$ cat config.mk
export PLATFORM = ihp-sg13g2
export DESIGN_NAME = uart_rx
export DESIGN_NICKNAME = d
export VERILOG_FILES = /design/src/rtl/uart_pkg.sv /design/src/rtl/uart_os_tick.sv /design/src/rtl/uart_rx.sv
export SDC_FILE = /design/constraint.sdc
export NUM_CORES = 1
export LEC_CHECK = 0
export BUFFER_PORTS_ARGS = -buffer_cell sg13g2_buf_2
export CORE_MARGIN = 20
export CORE_UTILIZATION = 60
export CTS_CLUSTER_DIAMETER = 30
export DETAILED_ROUTE_END_ITERATION = 16
export PLACE_DENSITY_LB_ADDON = 0.05
export SLEW_MARGIN = 20
export SYNTH_ARGS = -nofsm -noshare
export SYNTH_HDL_FRONTEND = slang
export SYNTH_HIERARCHICAL = 1
export SYNTH_SLANG_ARGS = --single-unit
$ cat constraint.sdc
create_clock -name clk -period 2.3 [get_ports clk]
set_clock_uncertainty 0.15 [all_clocks]
set_input_delay 0.46 -clock clk [delete_from_list [all_inputs] [get_ports clk]]
set_output_delay 0.46 -clock clk [all_outputs]
set_load 0.01 [all_outputs]
$ cat src/rtl/uart_pkg.sv
// Shared UART definitions: receiver FSM states, default frame timing and the 16x oversample factor.
// The PARITY state exists only when UART_RX_PARITY_EN is defined.
package uart_pkg;

  localparam int OVS_FACTOR      = 16;
  localparam int DEFAULT_OVS_DIV = 326;
  localparam int DEFAULT_DBIT    = 8;
  localparam int DEFAULT_SB_TICK = 16;

  typedef enum logic [2:0] {
    IDLE   = 3'd0,
    START  = 3'd1,
    DATA   = 3'd2,
    STOP   = 3'd3
`ifdef UART_RX_PARITY_EN
    , PARITY = 3'd4
`endif
  } uart_state_e;

endpackage

$ cat src/rtl/uart_os_tick.sv
// Free-running divider producing a one-cycle tick every N clocks.
// Shared by the UART receiver and transmitter as the oversample time base.
module uart_os_tick
  import uart_pkg::*;
#(
  parameter int N = DEFAULT_OVS_DIV,
  parameter int M = 9
) (
  input  logic clk,
  input  logic reset,
  output logic tick
);

  logic [M-1:0] cnt_q, cnt_d;

  assign tick  = (cnt_q == M'(N - 1));
  assign cnt_d = tick ? '0 : cnt_q + M'(1);

  // NOTE: sequential state is written with <= only, so every flop samples pre-edge values.
  always_ff @(posedge clk or negedge reset) begin
    if (!reset) cnt_q <= '0;
    else        cnt_q <= cnt_d;
  end

endmodule

$ cat src/rtl/uart_rx.sv
// 16x-oversampling UART receiver with valid/ready output, frame and overrun error pulses.
// Define UART_RX_PARITY_EN to add a parity bit after the data bits and the parity_err output.
module uart_rx
  import uart_pkg::*;
#(
  parameter int OVS_DIV = DEFAULT_OVS_DIV,
  parameter int DBIT    = DEFAULT_DBIT,
  parameter int SB_TICK = DEFAULT_SB_TICK
) (
  input  logic            clk,
  input  logic            reset,
  input  logic            rx,
  output logic [DBIT-1:0] rx_data,
  output logic            rx_valid,
  input  logic            rx_ready,
  output logic            frame_err,
  output logic            overrun_err
`ifdef UART_RX_PARITY_EN
  , output logic          parity_err
`endif
);

  localparam int TICK_W = (OVS_DIV > 1) ? $clog2(OVS_DIV) : 1;
  localparam int S_MAX  = (SB_TICK > OVS_FACTOR) ? SB_TICK : OVS_FACTOR;
  localparam int S_W    = $clog2(S_MAX);
  localparam int N_W    = (DBIT > 1) ? $clog2(DBIT) : 1;

  logic            rx_meta_q, rx_sync_q;
  logic            tick;
  uart_state_e     state_q, state_d;
  logic [S_W-1:0]  s_q, s_d;
  logic [N_W-1:0]  n_q, n_d;
  logic [DBIT-1:0] b_q, b_d;
  logic            stop_sample, good_frame;
  logic [DBIT-1:0] rx_data_q;
  logic            rx_valid_q, frame_err_q, overrun_err_q;
`ifdef UART_RX_PARITY_EN
  logic            par_q, par_d, par_bad, parity_err_q;
`endif

  uart_os_tick #(.N(OVS_DIV), .M(TICK_W)) u_tick (
    .clk   (clk),
    .reset (reset),
    .tick  (tick)
  );

  // Synchronizer resets to the idle level so release never looks like a start bit.
  always_ff @(posedge clk or negedge reset) begin
    if (!reset) begin
      rx_meta_q <= 1'b1;
      rx_sync_q <= 1'b1;
    end else begin
      rx_meta_q <= rx;
      rx_sync_q <= rx_meta_q;
    end
  end

  // NOTE: every always_comb output gets a default first, so no path can infer a latch.
  always_comb begin
    state_d     = state_q;
    s_d         = s_q;
    n_d         = n_q;
    b_d         = b_q;
    stop_sample = 1'b0;
`ifdef UART_RX_PARITY_EN
    par_d       = par_q;
`endif
    case (state_q)
      IDLE: if (!rx_sync_q) begin
        state_d = START;
        s_d     = '0;
      end
      START: if (tick) begin
        if (s_q == S_W'(OVS_FACTOR / 2 - 1)) begin
          s_d     = '0;
          n_d     = '0;
          state_d = rx_sync_q ? IDLE : DATA;
        end else s_d = s_q + S_W'(1);
      end
      DATA: if (tick) begin
        if (s_q == S_W'(OVS_FACTOR - 1)) begin
          s_d = '0;
          b_d = {rx_sync_q, b_q[DBIT-1:1]};
          if (n_q == N_W'(DBIT - 1)) begin
`ifdef UART_RX_PARITY_EN
            state_d = PARITY;
`else
            state_d = STOP;
`endif
          end else n_d = n_q + N_W'(1);
        end else s_d = s_q + S_W'(1);
      end
`ifdef UART_RX_PARITY_EN
      PARITY: if (tick) begin
        if (s_q == S_W'(OVS_FACTOR - 1)) begin
          s_d     = '0;
          par_d   = rx_sync_q;
          state_d = STOP;
        end else s_d = s_q + S_W'(1);
      end
`endif
      STOP: if (tick) begin
        if (s_q == S_W'(SB_TICK - 1)) begin
          s_d         = '0;
          stop_sample = 1'b1;
          state_d     = IDLE;
        end else s_d = s_q + S_W'(1);
      end
      default: state_d = IDLE;
    endcase
  end

`ifdef UART_RX_PARITY_EN
  assign par_bad    = ^{b_q, par_q};
  assign good_frame = stop_sample & rx_sync_q & ~par_bad;
`else
  assign good_frame = stop_sample & rx_sync_q;
`endif

  always_ff @(posedge clk or negedge reset) begin
    if (!reset) begin
      state_q       <= IDLE;
      s_q           <= '0;
      n_q           <= '0;
      b_q           <= '0;
      rx_data_q     <= '0;
      rx_valid_q    <= 1'b0;
      frame_err_q   <= 1'b0;
      overrun_err_q <= 1'b0;
`ifdef UART_RX_PARITY_EN
      par_q         <= 1'b0;
      parity_err_q  <= 1'b0;
`endif
    end else begin
      state_q       <= state_d;
      s_q           <= s_d;
      n_q           <= n_d;
      b_q           <= b_d;
      if (good_frame) rx_data_q <= b_q;
      // A new good frame wins over a same-cycle consume: the word is fresh.
      rx_valid_q    <= good_frame | (rx_valid_q & ~rx_ready);
      frame_err_q   <= stop_sample & ~rx_sync_q;
      overrun_err_q <= good_frame & rx_valid_q;
`ifdef UART_RX_PARITY_EN
      par_q         <= par_d;
      parity_err_q  <= stop_sample & par_bad;
`endif
    end
  end

  assign rx_data     = rx_data_q;
  assign rx_valid    = rx_valid_q;
  assign frame_err   = frame_err_q;
  assign overrun_err = overrun_err_q;
`ifdef UART_RX_PARITY_EN
  assign parity_err  = parity_err_q;
`endif

endmodule
# [After elaboration in Yosys (flattened, before gate mapping)]
# Index checks and enable logic that the tools add are counted.
[op_classes] addsub=3 eq_ne=17 muxes=26 n_bitwise=7 n_reduce_logical=8
[ops] op="$mux W3" n=13
[ops] op="$mux W4" n=5
[ops] op="$ne A2 B2 Y1 const B" n=6
[ops] op="$pmux W3 S4" n=1
[ops] op="$pmux W4 S3" n=1
[ops] op="$add A9 B1 Y9 const B" n=1
[ops] op="$eq A9 B9 Y1 const B" n=1
[ops] op="$mux W9" n=1
[ops] op="$ne A2 B1 Y1 const B" n=4
[ops] op="$reduce_and A8 Y1" n=1
[ops] op="$eq A3 B2 Y1 const B" n=2
[ops] op="$pmux W3 S2" n=1
[ops] op="$reduce_and A6 Y1" n=1
[ops] op="$add A4 B1 Y4 const B" n=1
[ops] op="$and A1 B1 Y1" n=4
[ops] op="$eq A4 B3 Y1 const B" n=1
[ops] op="$eq A4 B4 Y1 const B" n=1
[ops] op="$reduce_and A4 Y1" n=1
[ops] op="$add A3 B1 Y3 const B" n=1
[ops] op="$eq A3 B1 Y1 const B" n=1
[ops] op="$eq A3 B3 Y1 const B" n=1
[ops] op="$logic_not A3 Y1" n=1
[ops] op="$mux W1" n=3
[ops] op="$reduce_and A3 Y1" n=1
[ops] op="other kinds (6)" n=7
[totals] reg_bits=40 input_bits=4 out_inout_bits=11

# [Longest topological paths before layout]
# Gate-level depths: netlist (run 1).
[depth] ltp_word=6 mapped_depth=8

# [By module]
# Netlist (run 1), hierarchy kept.
[by_module_without_submodules] mod="uart_rx" instances=1 cells_per_inst=109 area_per_inst_um2=2402.2 seq_area_each_um2=1469.7
[by_module_without_submodules] mod="uart_os_tick" instances=1 cells_per_inst=45 area_per_inst_um2=878.2 seq_area_each_um2=440.9

# [Worst setup path after synthesis (run 1)]
# OpenSTA, ideal clock, no wires.
[synth_path] path_type="register -> register" from="register u_tick.cnt_q[3]" to="register n_q[1]" t_arrival_ps=1294 required_ps=2025 path_slack_ps=731 path_stages_with_launch=7 path_cell_list="dfrbpq_1 -> nor4_2 -> and3_1 -> nand4_1 -> nor3_2 -> mux2_1 -> nor2b_2"
[synth_between] elab_chain_cells=3 word_cells_on_any_way=4
[synth_lines] item="from (decl)" line="uart_os_tick.sv:14" source="logic [M-1:0] cnt_q, cnt_d;"
[synth_lines] item="from (signal assigned)" line="uart_os_tick.sv:22" source="else cnt_q <= cnt_d;"
[synth_lines] item="$eq A9 B9 Y1 *" line="uart_os_tick.sv:16" source="assign tick = (cnt_q == M'(N - 1));"
[synth_lines] item="via tick" line="uart_rx.sv:29" source="logic tick;"
[synth_lines] item="$ne A2 B1 Y1 (no source line)"
[synth_lines] item="$reduce_and A6 Y1 (no source line) *"
[synth_lines] item="to (signal assigned)" line="uart_rx.sv:137" source="n_q <= n_d;"
[synth_lines] item="to (decl)" line="uart_rx.sv:32" source="logic [N_W-1:0] n_q, n_d;"
# Mark *: on every way through the listed nets, which the timed path passes. The rest lies on a longest branch.
# A chain may end at the register's enable or synchronous reset.

# [Final worst setup path (run 1)]
[layout_path] from="register u_tick.cnt_q[4]" to="register rx_data_q[5] (netlist: rx_data[5])"
[layout_between] elab_chain_cells=4
[layout_lines] item="$eq A9 B9 Y1" line="uart_os_tick.sv:16"
[layout_lines] item="via tick" line="uart_rx.sv:29"
[layout_lines] item="$mux W1" line="uart_rx.sv:102" source="STOP: if (tick) begin"
[layout_lines] item="$mux W1" line="uart_rx.sv:68" source="case (state_q)"
[layout_lines] item="$and A1 B1 Y1" line="uart_rx.sv:117" source="assign good_frame = stop_sample & rx_sync_q;"
[layout_lines] item="to (signal assigned)" line="uart_rx.sv:139" source="if (good_frame) rx_data_q <= b_q;"
[layout_lines] item="to (decl)" line="uart_rx.sv:35" source="logic [DBIT-1:0] rx_data_q;"
# The timed path passes the listed nets, and every way through them passes these cells.

==> results of run 1 <==
-- worst min-delay path by stage --
stage | end | slack (ps)
6_report | rx_sync_q$_DFF_PN1_ | 50
5_1_grt | rx_sync_q$_DFF_PN1_ | 50
4_1_cts | rx_sync_q$_DFF_PN1_ | 50
3_5_place_dp | rx_sync_q$_DFF_PN1_ | 40
3_3_place_gp | rx_sync_q$_DFF_PN1_ | 40
2_1_floorplan | rx_sync_q$_DFF_PN1_ | 30
-- registers in the layout, summed over array words and instances, names as in the netlist --
signal        cells
rx_valid          1
n_q               3
rx_sync_q         1
u_tick/cnt_q      9
rx_data           8
overrun_err       1
b_q               8
s_q               4
state_q           2
rx_meta_q         1
frame_err         1
-- metal layers --
metal	vias to the layer above	part of all wire [%]
Metal4	0	2.3
Metal3	28	43
Metal5	-	0
Metal2	456	55
Metal1	623	-
-- where the power goes --
part | total, uW | switching, uW | internal [uW]
Sequential | 911 | 1.75 | 909
Combinational | 21.6 | 14.7 | 6.90
Clock | 281 | 137 | 144
-- cells by family after synthesis --
family / count (synthesis) / synth area share (%)
mux: 18 / 9.96
simple gates: 55 / 17.3
xor+xnor: 7 / 3.10
compound gates: 18 / 5.75
buf+inv: 17 / 5.64
flops: 39 / 58.2
-- cells in the final DEF, fill, tap and decap left out, types with 3 or more instances in the layout --
| cell | n |
|---|---|
| nand3_1 | 5 |
| dfrbpq_1 | 39 |
| nor4_2 | 3 |
| xnor2_1 | 5 |
| buf_1 | 10 |
| and2_1 | 4 |
| nand2b_1 | 6 |
| nor2b_1 | 3 |
| nand4_1 | 5 |
| nor3_1 | 4 |
| inv_1 | 12 |
| buf_2 | 14 |
| buf_4 | 9 |
| nor2_1 | 3 |
| and3_1 | 3 |
| a21oi_1 | 5 |
| o21ai_1 | 7 |
| mux2_1 | 18 |
| a221oi_1 | 3 |
| nand2_1 | 11 |
-- final cells by class --
type,instances,area (um^2)
clock inverters,1,5.44
inverters,11,59.9
fillers,217,1510
multi-input cells,98,1180
clock buffers,9,131
flip-flops and latches,39,1910
repair buffers,24,200
-- through the flow --
stage / setup slack [ps] / total power (uW) / instance area, um^2 / hold slack [ps]
4_1_cts: 413 / 1220 / 3490 / 49.7
3_3_place_gp: 483 / 942 / 3350 / 37.6
5_1_grt: 256 / 1250 / 3490 / 51.9
3_5_place_dp: 426 / 943 / 3350 / 38.8
6_report: 414 / 1210 / 3490 / 47.6
2_1_floorplan: 731 / 930 / 3280 / 33.6
-- worst max-delay path, delay by kind of cell, from the launching register on --
| family | cells | cell delay [ps] |
|---|---|---|
| simple gates | 4 | 1020 |
| flops | 1 | 220 |
| mux | 1 | 180 |
| buf+inv | 1 | 200 |
==> metrics.cfg, run 1 <==
[timing]
fin_crit_sh_pct=82.0
max_slew_margin_pct=87.0
max_slew.worst_pin.slew_ps=325
min_period_ps=1890
setup_tns_ps=0
grt_setup_unrepaired=false
drv_fanout=0
slew_violations=0
hold_viol_final=0
setup_viol=0
max_freq_ghz=0.530

[setup_path]
endpoint_kind=flop
crit_path_end=rx_data[5]$_DFFE_PN0P_
ff2ff_path_depth=6
worstPathArrival_ps=1840
crit_chain=nor4_2 -> and3_1 -> nand4_1 -> nor3_2 -> buf_1 -> mux2_1
worstSetupPathType=flop to flop
reg2reg_to=rx_data[5]$_DFFE_PN0P_
crit_slowest_cell=nor3_2
slowest_delay_ps=290
cp-startpoint=u_tick/cnt_q[4]$_DFF_PN0_
r2r_setup_slack_ps=410
timing.rr.start=u_tick/cnt_q[4]$_DFF_PN0_
required_ps=2260
start_kind=flop
critPathMaxFanout=6

[floorplan]
initial_core_util_pct=65.6
ioPinCount=15
rows=18
dieArea_mm2=0.0130
nWellTaps=0
core_area_mm2=0.00500
die_w_um=114
die-height_um=114

[grt]
overflow=0
busiest_layer=Metal2
grt_use_metal4_pct=0
track_usage_pct=4.93
grt_max_degree=9
use_metal2_pct=13.2
grtUsagemetal3_pct=7.24
grt_pass1_wl_mm=6.70
grt_pass1_vias=1130
antenna_found_initial=0

[power_and_ir_drop]
p_per_area_mw_per_mm2=348
peakVddDrop_mv=1.40
p_leak_uw=0.114

[cts]
h-tree-depth=3
cts_buffers=9
postCtsHoldBufs=0
clockBufferDepth=2
clk_pin_slew_ps=40
cts_sinks=39
cts_tree=built
post-cts-setup-buffer-count=0
clockRootBuffer=buf_4
clock_latency_ps=220
post_cts_resized=0

[route]
firstDrtPassIters=4
dr_wl_metal3_mm=1.71
wl_per_cell_um=22.0
vias_per_cell=6.08
wl_metal2_mm=2.20
metal4_length_um=94
drc=0
drtAntennaViolNets=0
wirelength_mm=4.00
vias=1107
first_iter_violations=74

[synthesis]
netlist_instances=154
yosys.area.top_type_share_pct=58.2
ys.warnings.count=4
synth_common_cells=39 x dfrbpq_1, 18 x mux2_1, 11 x inv_1, 11 x nand2_1, 7 x o21ai_1
syn_avg_cell_area_um2=21.3
synth_cell_type_count=27
synth_top_area_cell=dfrbpq_1
synth_most_common_cell=dfrbpq_1
synth.area.top_cells=dfrbpq_1 58%, mux2_1 10%, buf_8 3.6%
ys_seq_elements=39
syn-cell-area_mm2=0.00328
yosysSeqAreaShare_pct=58.2
synth_nets=158
synth_top_flop_cell=dfrbpq_1

[finish]
layout.cells.non_filler=182
final_nets=187
area_delta_synth_final_pct=6.42
drive_gt1_share_pct=15.9
utilization_pct=69.9
n_antenna_cell=0

[place]
placedCellCount=172
place.gp.congestion=0.466
port_buffers=14
dp_hpwl_mm=3.02

[min_path]
holdCritStartpoint=rx_meta_q$_DFF_PN1_
holdPathStages=0
hold_path.class=flop to flop

[status]
run_status=finished, final reports clean

[job]
drv_cap=0

Power figures use the tool's default switching activity.
==> run 2: changes to the inputs <==
--- a/config.mk
+++ b/config.mk
@@ -5,9 +5,10 @@
 export SDC_FILE = /design/constraint.sdc
 export NUM_CORES = 1
 export LEC_CHECK = 0
+export ABC_AREA = 1
 export BUFFER_PORTS_ARGS = -buffer_cell sg13g2_buf_2
 export CORE_MARGIN = 20
-export CORE_UTILIZATION = 60
+export CORE_UTILIZATION = 58
 export CTS_CLUSTER_DIAMETER = 30
 export DETAILED_ROUTE_END_ITERATION = 16
 export PLACE_DENSITY_LB_ADDON = 0.05
==> constraint.sdc (replaced) <==
create_clock -name clk -period 1.9 [get_ports clk]
set_clock_uncertainty 0.15 [all_clocks]
set_input_delay 0.38 -clock clk [delete_from_list [all_inputs] [get_ports clk]]
set_output_delay 0.38 -clock clk [all_outputs]
set_load 0.01 [all_outputs]
==> metrics.cfg, run 2 <==
[power_and_ir_drop]
sequentialPowerShare_pct=70.0  ; -5.1 points
peakVddDrop_mv=5.59  ; +300%
totalPowerFinal_uw=1640  ; +35%
power.internal_uw=1350  ; +27%
p_clk_share_pct=20.7  ; -2.5 points
p_per_area_mw_per_mm2=468  ; +35%
switching_share_pct=17.9  ; +5.3 points
p_leak_uw=0.116  ; +1.6%
power_frac_comb_pct=9.3  ; +7.5 points
p_switching_uw=293  ; +91%

[synthesis]
synth_top_flop_cell=dfrbpq_1
synth_common_cells=45 x nand2_1, 39 x dfrbpq_1, 25 x inv_1
synth_most_common_cell=nand2_1
synth.area.top_cells=dfrbpq_1 60%, nand2_1 10%, inv_1 4.2%
syn-cell-area_mm2=0.00320  ; -2.4%
ys.warnings.count=4  ; unchanged
yosysSeqAreaShare_pct=59.7  ; +1.4 points
netlist_instances=194  ; +26%
syn_avg_cell_area_um2=16.5  ; -23%
synth_nets=198  ; +25%
synth_cell_type_count=20  ; -26%
yosys.area.top_type_share_pct=59.7  ; +1.4 points
synth_top_area_cell=dfrbpq_1
ys_seq_elements=39  ; unchanged

[cts]
cts_sinks=39  ; unchanged
cts_buffers=9  ; unchanged
postCtsHoldBufs=0  ; unchanged
cts_tree=built
post-cts-setup-buffer-count=0  ; unchanged
clockRootBuffer=buf_4
clock_latency_ps=220  ; about the same
h-tree-depth=3  ; unchanged
clk_pin_slew_ps=40  ; about the same
clockBufferDepth=2  ; unchanged
post_cts_resized=0  ; unchanged

[finish]
final_nets=233  ; +25%
drive_gt1_share_pct=15.8  ; -0.14 points
final_common_cell=nand2_1
n_antenna_cell=0  ; unchanged
area_delta_synth_final_pct=9.52
largest_register=u_tick/cnt_q
largest_reg_flops=9  ; unchanged
layout_common_cells=45 x nand2_1, 39 x dfrbpq_1, 26 x inv_1

[route]
vias=1371  ; +24%
metal4_length_um=252  ; +170%
wl_per_cell_um=19.7  ; -11%
wirelength_mm=4.48  ; +12%
wl_metal2_mm=2.14  ; -2.3%
drtAntennaViolNets=0  ; unchanged
dr_wl_metal3_mm=2.08  ; +22%
firstDrtPassIters=5  ; +1
drc=0  ; unchanged
vias_per_cell=6.01  ; -1.1%
first_iter_violations=79  ; +6.8%

[timing]
hold_viol_final=0  ; unchanged
setup_viol=0  ; unchanged
min_period_ps=1620  ; -270 ps
max_slew_margin_pct=91.3  ; +4.3 points
fin_crit_sh_pct=85.1  ; +3.1 points
max_freq_ghz=0.619  ; +17%
grt_setup_unrepaired=false
max_slew.worst_pin.slew_ps=217  ; -108 ps
setup_tns_ps=0  ; unchanged
slew_violations=0  ; unchanged
drv_fanout=0  ; unchanged

[grt]
overflow=0  ; unchanged
track_usage_pct=5.33  ; +0.41 points
grt_pass1_wl_mm=7.50  ; +12%
antenna_found_initial=0  ; unchanged
grt_max_degree=9  ; unchanged
grt_pass1_vias=1375  ; +22%

[job]
drv_cap=0  ; unchanged

[place]
port_buffers=14  ; unchanged
dp_hpwl_mm=3.53  ; +17%
place.gp.congestion=0.472  ; +1.3%

[setup_path]
crit_path_end=rx_data[6]$_DFFE_PN0P_
reg2reg_to=rx_data[6]$_DFFE_PN0P_
slowest_delay_ps=190  ; -100 ps
crit_slowest_cell=dfrbpq_1
crit_buf_inv=4  ; +3
cp.depth=11  ; +5
critPathMaxFanout=8  ; +2
worstPathArrival_ps=1570  ; -270 ps
worstSetupPathType=flop to flop
required_ps=1850  ; -410 ps
cp-startpoint=u_tick/cnt_q[5]$_DFF_PN0_
critical_path.top_delay_family=simple AND/OR/NAND/NOR gates
ff2ff_path_depth=11  ; +5
crit_chain=inv_1 -> nand4_1 -> nor3_1 -> nand2_1 -> inv_1 -> inv_1 -> nor3_2 -> nand3_1 -> buf_1 -> nand2_1 -> nand2_1
timing.rr.start=u_tick/cnt_q[5]$_DFF_PN0_
endpoint_kind=flop
r2r_setup_slack_ps=280  ; -130 ps
start_kind=flop

[floorplan]
initial_core_util_pct=63.7  ; -2.0 points
core_area_mm2=0.00503  ; +0.65%
nWellTaps=0  ; unchanged
ioPinCount=15  ; unchanged
die-height_um=114  ; +0.32%
rows=18  ; unchanged
die_w_um=114  ; +0.32%
dieArea_mm2=0.0131  ; +0.64%

[status]
run_status=finished, final reports clean

[min_path]
hold_path.class=flop to flop

==> run 2: changes by cell type in the layout (fill, tap and decap cells not counted), sizes merged, moves of 5 or more <==
cell | previous run | this run
a21oi | 5 | 10
inv | 12 | 29
mux2 | 18 | 0
nand2 | 11 | 49
nand2b | 6 | 0
nand4 | 5 | 10
nor2 | 3 | 20
==> run 2: layout make-up <==
| class | instances | area, um^2 |
|---|---|---|
| sequential | 39 | 1910 |
| fill | 227 | 1520 |
| multi-input combinational | 124 | 1080 |
| timing repair buffer | 27 | 221 |
| inverter | 28 | 158 |
| clock buffer | 9 | 131 |
| clock inverter | 1 | 5.44 |
==> run 2: how the worst min path moves through the flow <==
| stage | startpoint | to | cells past startpoint |
|---|---|---|---|
| after floorplan | rx_meta_q$_DFF_PN1_ | rx_sync_q$_DFF_PN1_ | 0 |
| after global placement | rx_meta_q$_DFF_PN1_ | rx_sync_q$_DFF_PN1_ | 0 |
| after detailed placement | rx_meta_q$_DFF_PN1_ | rx_sync_q$_DFF_PN1_ | 0 |
| after CTS | rx_meta_q$_DFF_PN1_ | rx_sync_q$_DFF_PN1_ | 0 |
| after global routing | rx_meta_q$_DFF_PN1_ | rx_sync_q$_DFF_PN1_ | 0 |
| final | rx_meta_q$_DFF_PN1_ | rx_sync_q$_DFF_PN1_ | 0 |
==> run 2: kinds of logic after synthesis <==
| group | synth area share [%] |
|---|---|
| compound gates | 5.67 |
| xor+xnor | 1.36 |
| simple gates | 26.7 |
| buf+inv | 6.57 |
| flops | 59.7 |
==> run 2: routing by layer <==
layer	share of wire [%]	track usage, %	vias up
Metal2	48	13.0	597
Metal5	0.13	0	-
Metal1	-	-	725
Metal4	5.6	0	2
Metal3	46	8.80	47
==> run 2: through the flow <==
stage | hold WS [ps] | util (%) | setup WS [ps] | instance area, um^2 | instances
final | 50.3 | 69.7 | 284 | 3510 | 228
after global routing | 55.5 | 69.7 | 96.6 | 3510 | 228
after CTS | 52.2 | 69.7 | 277 | 3510 | 228
after detailed placement | 41.6 | 67.0 | 294 | 3370 | 218
after global placement | 39.1 | 67.0 | 398 | 3370 | 218
after floorplan | 33.6 | - | 521 | 3200 | 194
==> run 2: power by group through the flow <==
stage	Sequential (uW)	Clock, uW	Combinational, uW
2_1_floorplan	1160	0	106
3_3_place_gp	1160	0	147
3_5_place_dp	1160	0	149
4_1_cts	1150	351	150
5_1_grt	1150	386	174
6_report	1150	339	153
==> run 2: worst register-to-register path, stage by stage (launching register included) <==
cell and delay, ps:
dfrbpq_1 190, inv_1 70, nand4_1 120, nor3_1 100, nand2_1 90, inv_1 100, inv_1 80, nor3_2 150
nand3_1 170, buf_1 170, nand2_1 60, nand2_1 50
==> run 3: changes to the inputs <==
--- a/config.mk
+++ b/config.mk
@@ -7,8 +7,10 @@
 export LEC_CHECK = 0
 export ABC_AREA = 1
 export BUFFER_PORTS_ARGS = -buffer_cell sg13g2_buf_2
+export CELL_PAD_IN_SITES_DETAIL_PLACEMENT = 0
+export CELL_PAD_IN_SITES_GLOBAL_PLACEMENT = 2
 export CORE_MARGIN = 20
-export CORE_UTILIZATION = 58
+export CORE_UTILIZATION = 39
 export CTS_CLUSTER_DIAMETER = 30
 export DETAILED_ROUTE_END_ITERATION = 16
 export PLACE_DENSITY_LB_ADDON = 0.05
==> metrics.cfg, run 3 (same netlist as run 2, synthesis figures left out) <==
[cts]
clockBufferDepth=2  ; unchanged
postCtsHoldBufs=0  ; unchanged
post_cts_resized=0  ; unchanged
cts_sinks=39  ; unchanged
clockRootBuffer=buf_4
cts_tree=built
clk_pin_slew_ps=40  ; about the same
post-cts-setup-buffer-count=0  ; unchanged
clock_latency_ps=220  ; about the same
h-tree-depth=3  ; unchanged
cts_buffers=9  ; unchanged

[power_and_ir_drop]
switching_share_pct=18.6  ; +0.72 points
peakVddDrop_mv=5.91  ; +5.7%
p_switching_uw=308  ; +4.9%
p_per_area_mw_per_mm2=473  ; +1.1%
power_frac_comb_pct=9.1  ; -0.2 points
power.internal_uw=1350  ; about the same
sequentialPowerShare_pct=69.5  ; -0.5 points
p_leak_uw=0.279  ; +140%
p_clk_share_pct=21.4  ; +0.7 points

[route]
wirelength_mm=4.80  ; +7.1%
vias=1306  ; -4.7%
first_iter_violations=53  ; -33%
drc=0  ; unchanged
firstDrtPassIters=4  ; -1
drtAntennaViolNets=0  ; unchanged
vias_per_cell=5.75  ; -4.3%
wl_per_cell_um=21.1  ; +7.6%

[timing]
whs_ps=57.3  ; +7.02 ps
slew_violations=0  ; unchanged
max_slew_margin_pct=90.4  ; -0.98 points
min_period_ps=1610  ; -10.5 ps
max_slew.worst_pin.slew_ps=242  ; +24.5 ps
setup_ws_ps=294  ; +10.5 ps
fin_crit_sh_pct=84.5  ; -0.55 points
grt_setup_unrepaired=false
drv_fanout=0  ; unchanged
setup_tns_ps=0  ; unchanged
max_freq_ghz=0.623  ; +0.65%
setup_viol=0  ; unchanged
hold_viol_final=0  ; unchanged

[setup_path]
worstSetupPathType=flop to flop
crit_slowest_cell=dfrbpq_1
crit_buf_inv=4  ; unchanged
critical_path.top_delay_family=simple AND/OR/NAND/NOR gates
critPathMaxFanout=8  ; unchanged
crit_chain=inv_1 -> nand4_1 -> nor3_1 -> nand2_1 -> inv_1 -> inv_1 -> nor3_2 -> nand3_1 -> buf_1 -> nand2_1 -> nand2_1
endpoint_kind=flop
required_ps=1860  ; about the same
slowest_delay_ps=190  ; about the same
start_kind=flop
worstPathArrival_ps=1560  ; about the same

[floorplan]
die-height_um=131  ; +14%
die_w_um=131  ; +14%
dieArea_mm2=0.0171  ; +31%
initial_core_util_pct=40.8  ; -23 points
ioPinCount=15  ; unchanged
nWellTaps=0  ; unchanged
rows=23  ; +5
core_area_mm2=0.00785  ; +56%

[place]
place.gp.congestion=0.481  ; +1.8%
port_buffers=14  ; unchanged
dp_hpwl_mm=3.70  ; +4.9%
dp_slack_ps=299  ; +5.09 ps

[finish]
area_delta_synth_final_pct=9.29
largest_register=u_tick/cnt_q
multi_input_area_mm2=0.00108  ; unchanged
layout_common_cells=45 x nand2_1, 39 x dfrbpq_1, 26 x inv_1
utilization_pct=44.6  ; -25 points
largest_reg_flops=9  ; unchanged
final_nets=232  ; -0.43%
final_common_cell=nand2_1
final.fill_count=501  ; +120%
drive_gt1_share_pct=15.9  ; +0.070 points
seqCellArea_mm2=0.00191  ; unchanged
n_antenna_cell=0  ; unchanged

[status]
run_status=finished, final reports clean

[grt]
grt_pass1_wl_mm=7.93  ; +5.8%
grtUsagemetal3_pct=7.17  ; -1.6 points
track_usage_pct=4.18  ; -1.2 points
grt_use_metal4_pct=0  ; unchanged
antenna_found_initial=0  ; unchanged
overflow=0  ; unchanged
grt_pass1_vias=1377  ; +0.15%
busiest_layer=Metal2
use_metal2_pct=9.84  ; -3.2 points
grt_max_degree=9  ; unchanged

[job]
drv_cap=0  ; unchanged

[min_path]
hold_path.class=flop to flop

[run 3: cell types whose count changed in the layout (fill, tap and decap cells not counted)]
cell / before / now
buf_1: 13 / 12
[run 3: layer usage]
metal,routed length [um],up-vias
Metal4,13,0
Metal1,-,721
Metal5,0,-
Metal2,2540,581
Metal3,2250,4
[run 3: worst register-to-register path, delay by kind of cell (launching register included)]
family,cells,stage delay (ps)
AND/OR/NAND/NOR,7,730
buffers and inverters,4,430
flip-flops,1,190
[run 3: stage by stage]
stage	total power, uW	cells	instance area (um^2)
2_1_floorplan	1260	194	3200
3_3_place_gp	1310	217	3360
3_5_place_dp	1310	217	3360
4_1_cts	1670	227	3500
5_1_grt	1720	227	3500
6_report	1650	227	3500
[run 3: final timing paths]
| check | cells past startpoint | endpoint | slack, ps | startpoint |
|---|---|---|---|---|
| worst max-delay path | 11 | rx_data[4]$_DFFE_PN0P_ | 290 | u_tick/cnt_q[5]$_DFF_PN0_ |
| worst min-delay path | 0 | rx_sync_q$_DFF_PN1_ | 60 | rx_meta_q$_DFF_PN1_ |
| worst max register to register | 11 | rx_data[4]$_DFFE_PN0P_ | 290 | u_tick/cnt_q[5]$_DFF_PN0_ |
| worst min register to register | 0 | rx_sync_q$_DFF_PN1_ | 60 | rx_meta_q$_DFF_PN1_ |
| max in group asynchronous | 2 | n_q[0]$_DFFE_PN0P_ | 1040 | reset |
| min in group asynchronous | 1 | b_q[2]$_DFFE_PN0P_ | 250 | reset |
[run 3: power groups by stage]
stage          clock network, uW  registers [uW]  logic [uW]
4_1_cts                      364            1150         152
5_1_grt                      396            1150         172
6_report                     354            1150         151
3_5_place_dp                   0            1160         151
2_1_floorplan                  0            1160         106
3_3_place_gp                   0            1160         153
[run 3: final cells by class]
cell class	count	area share, %
Inverter	28	4.51
Clock inverter	1	0.156
Clock buffer	9	3.73
Sequential cell	39	54.6
Multi-Input combinational cell	124	30.9
Timing Repair Buffer	26	6.12
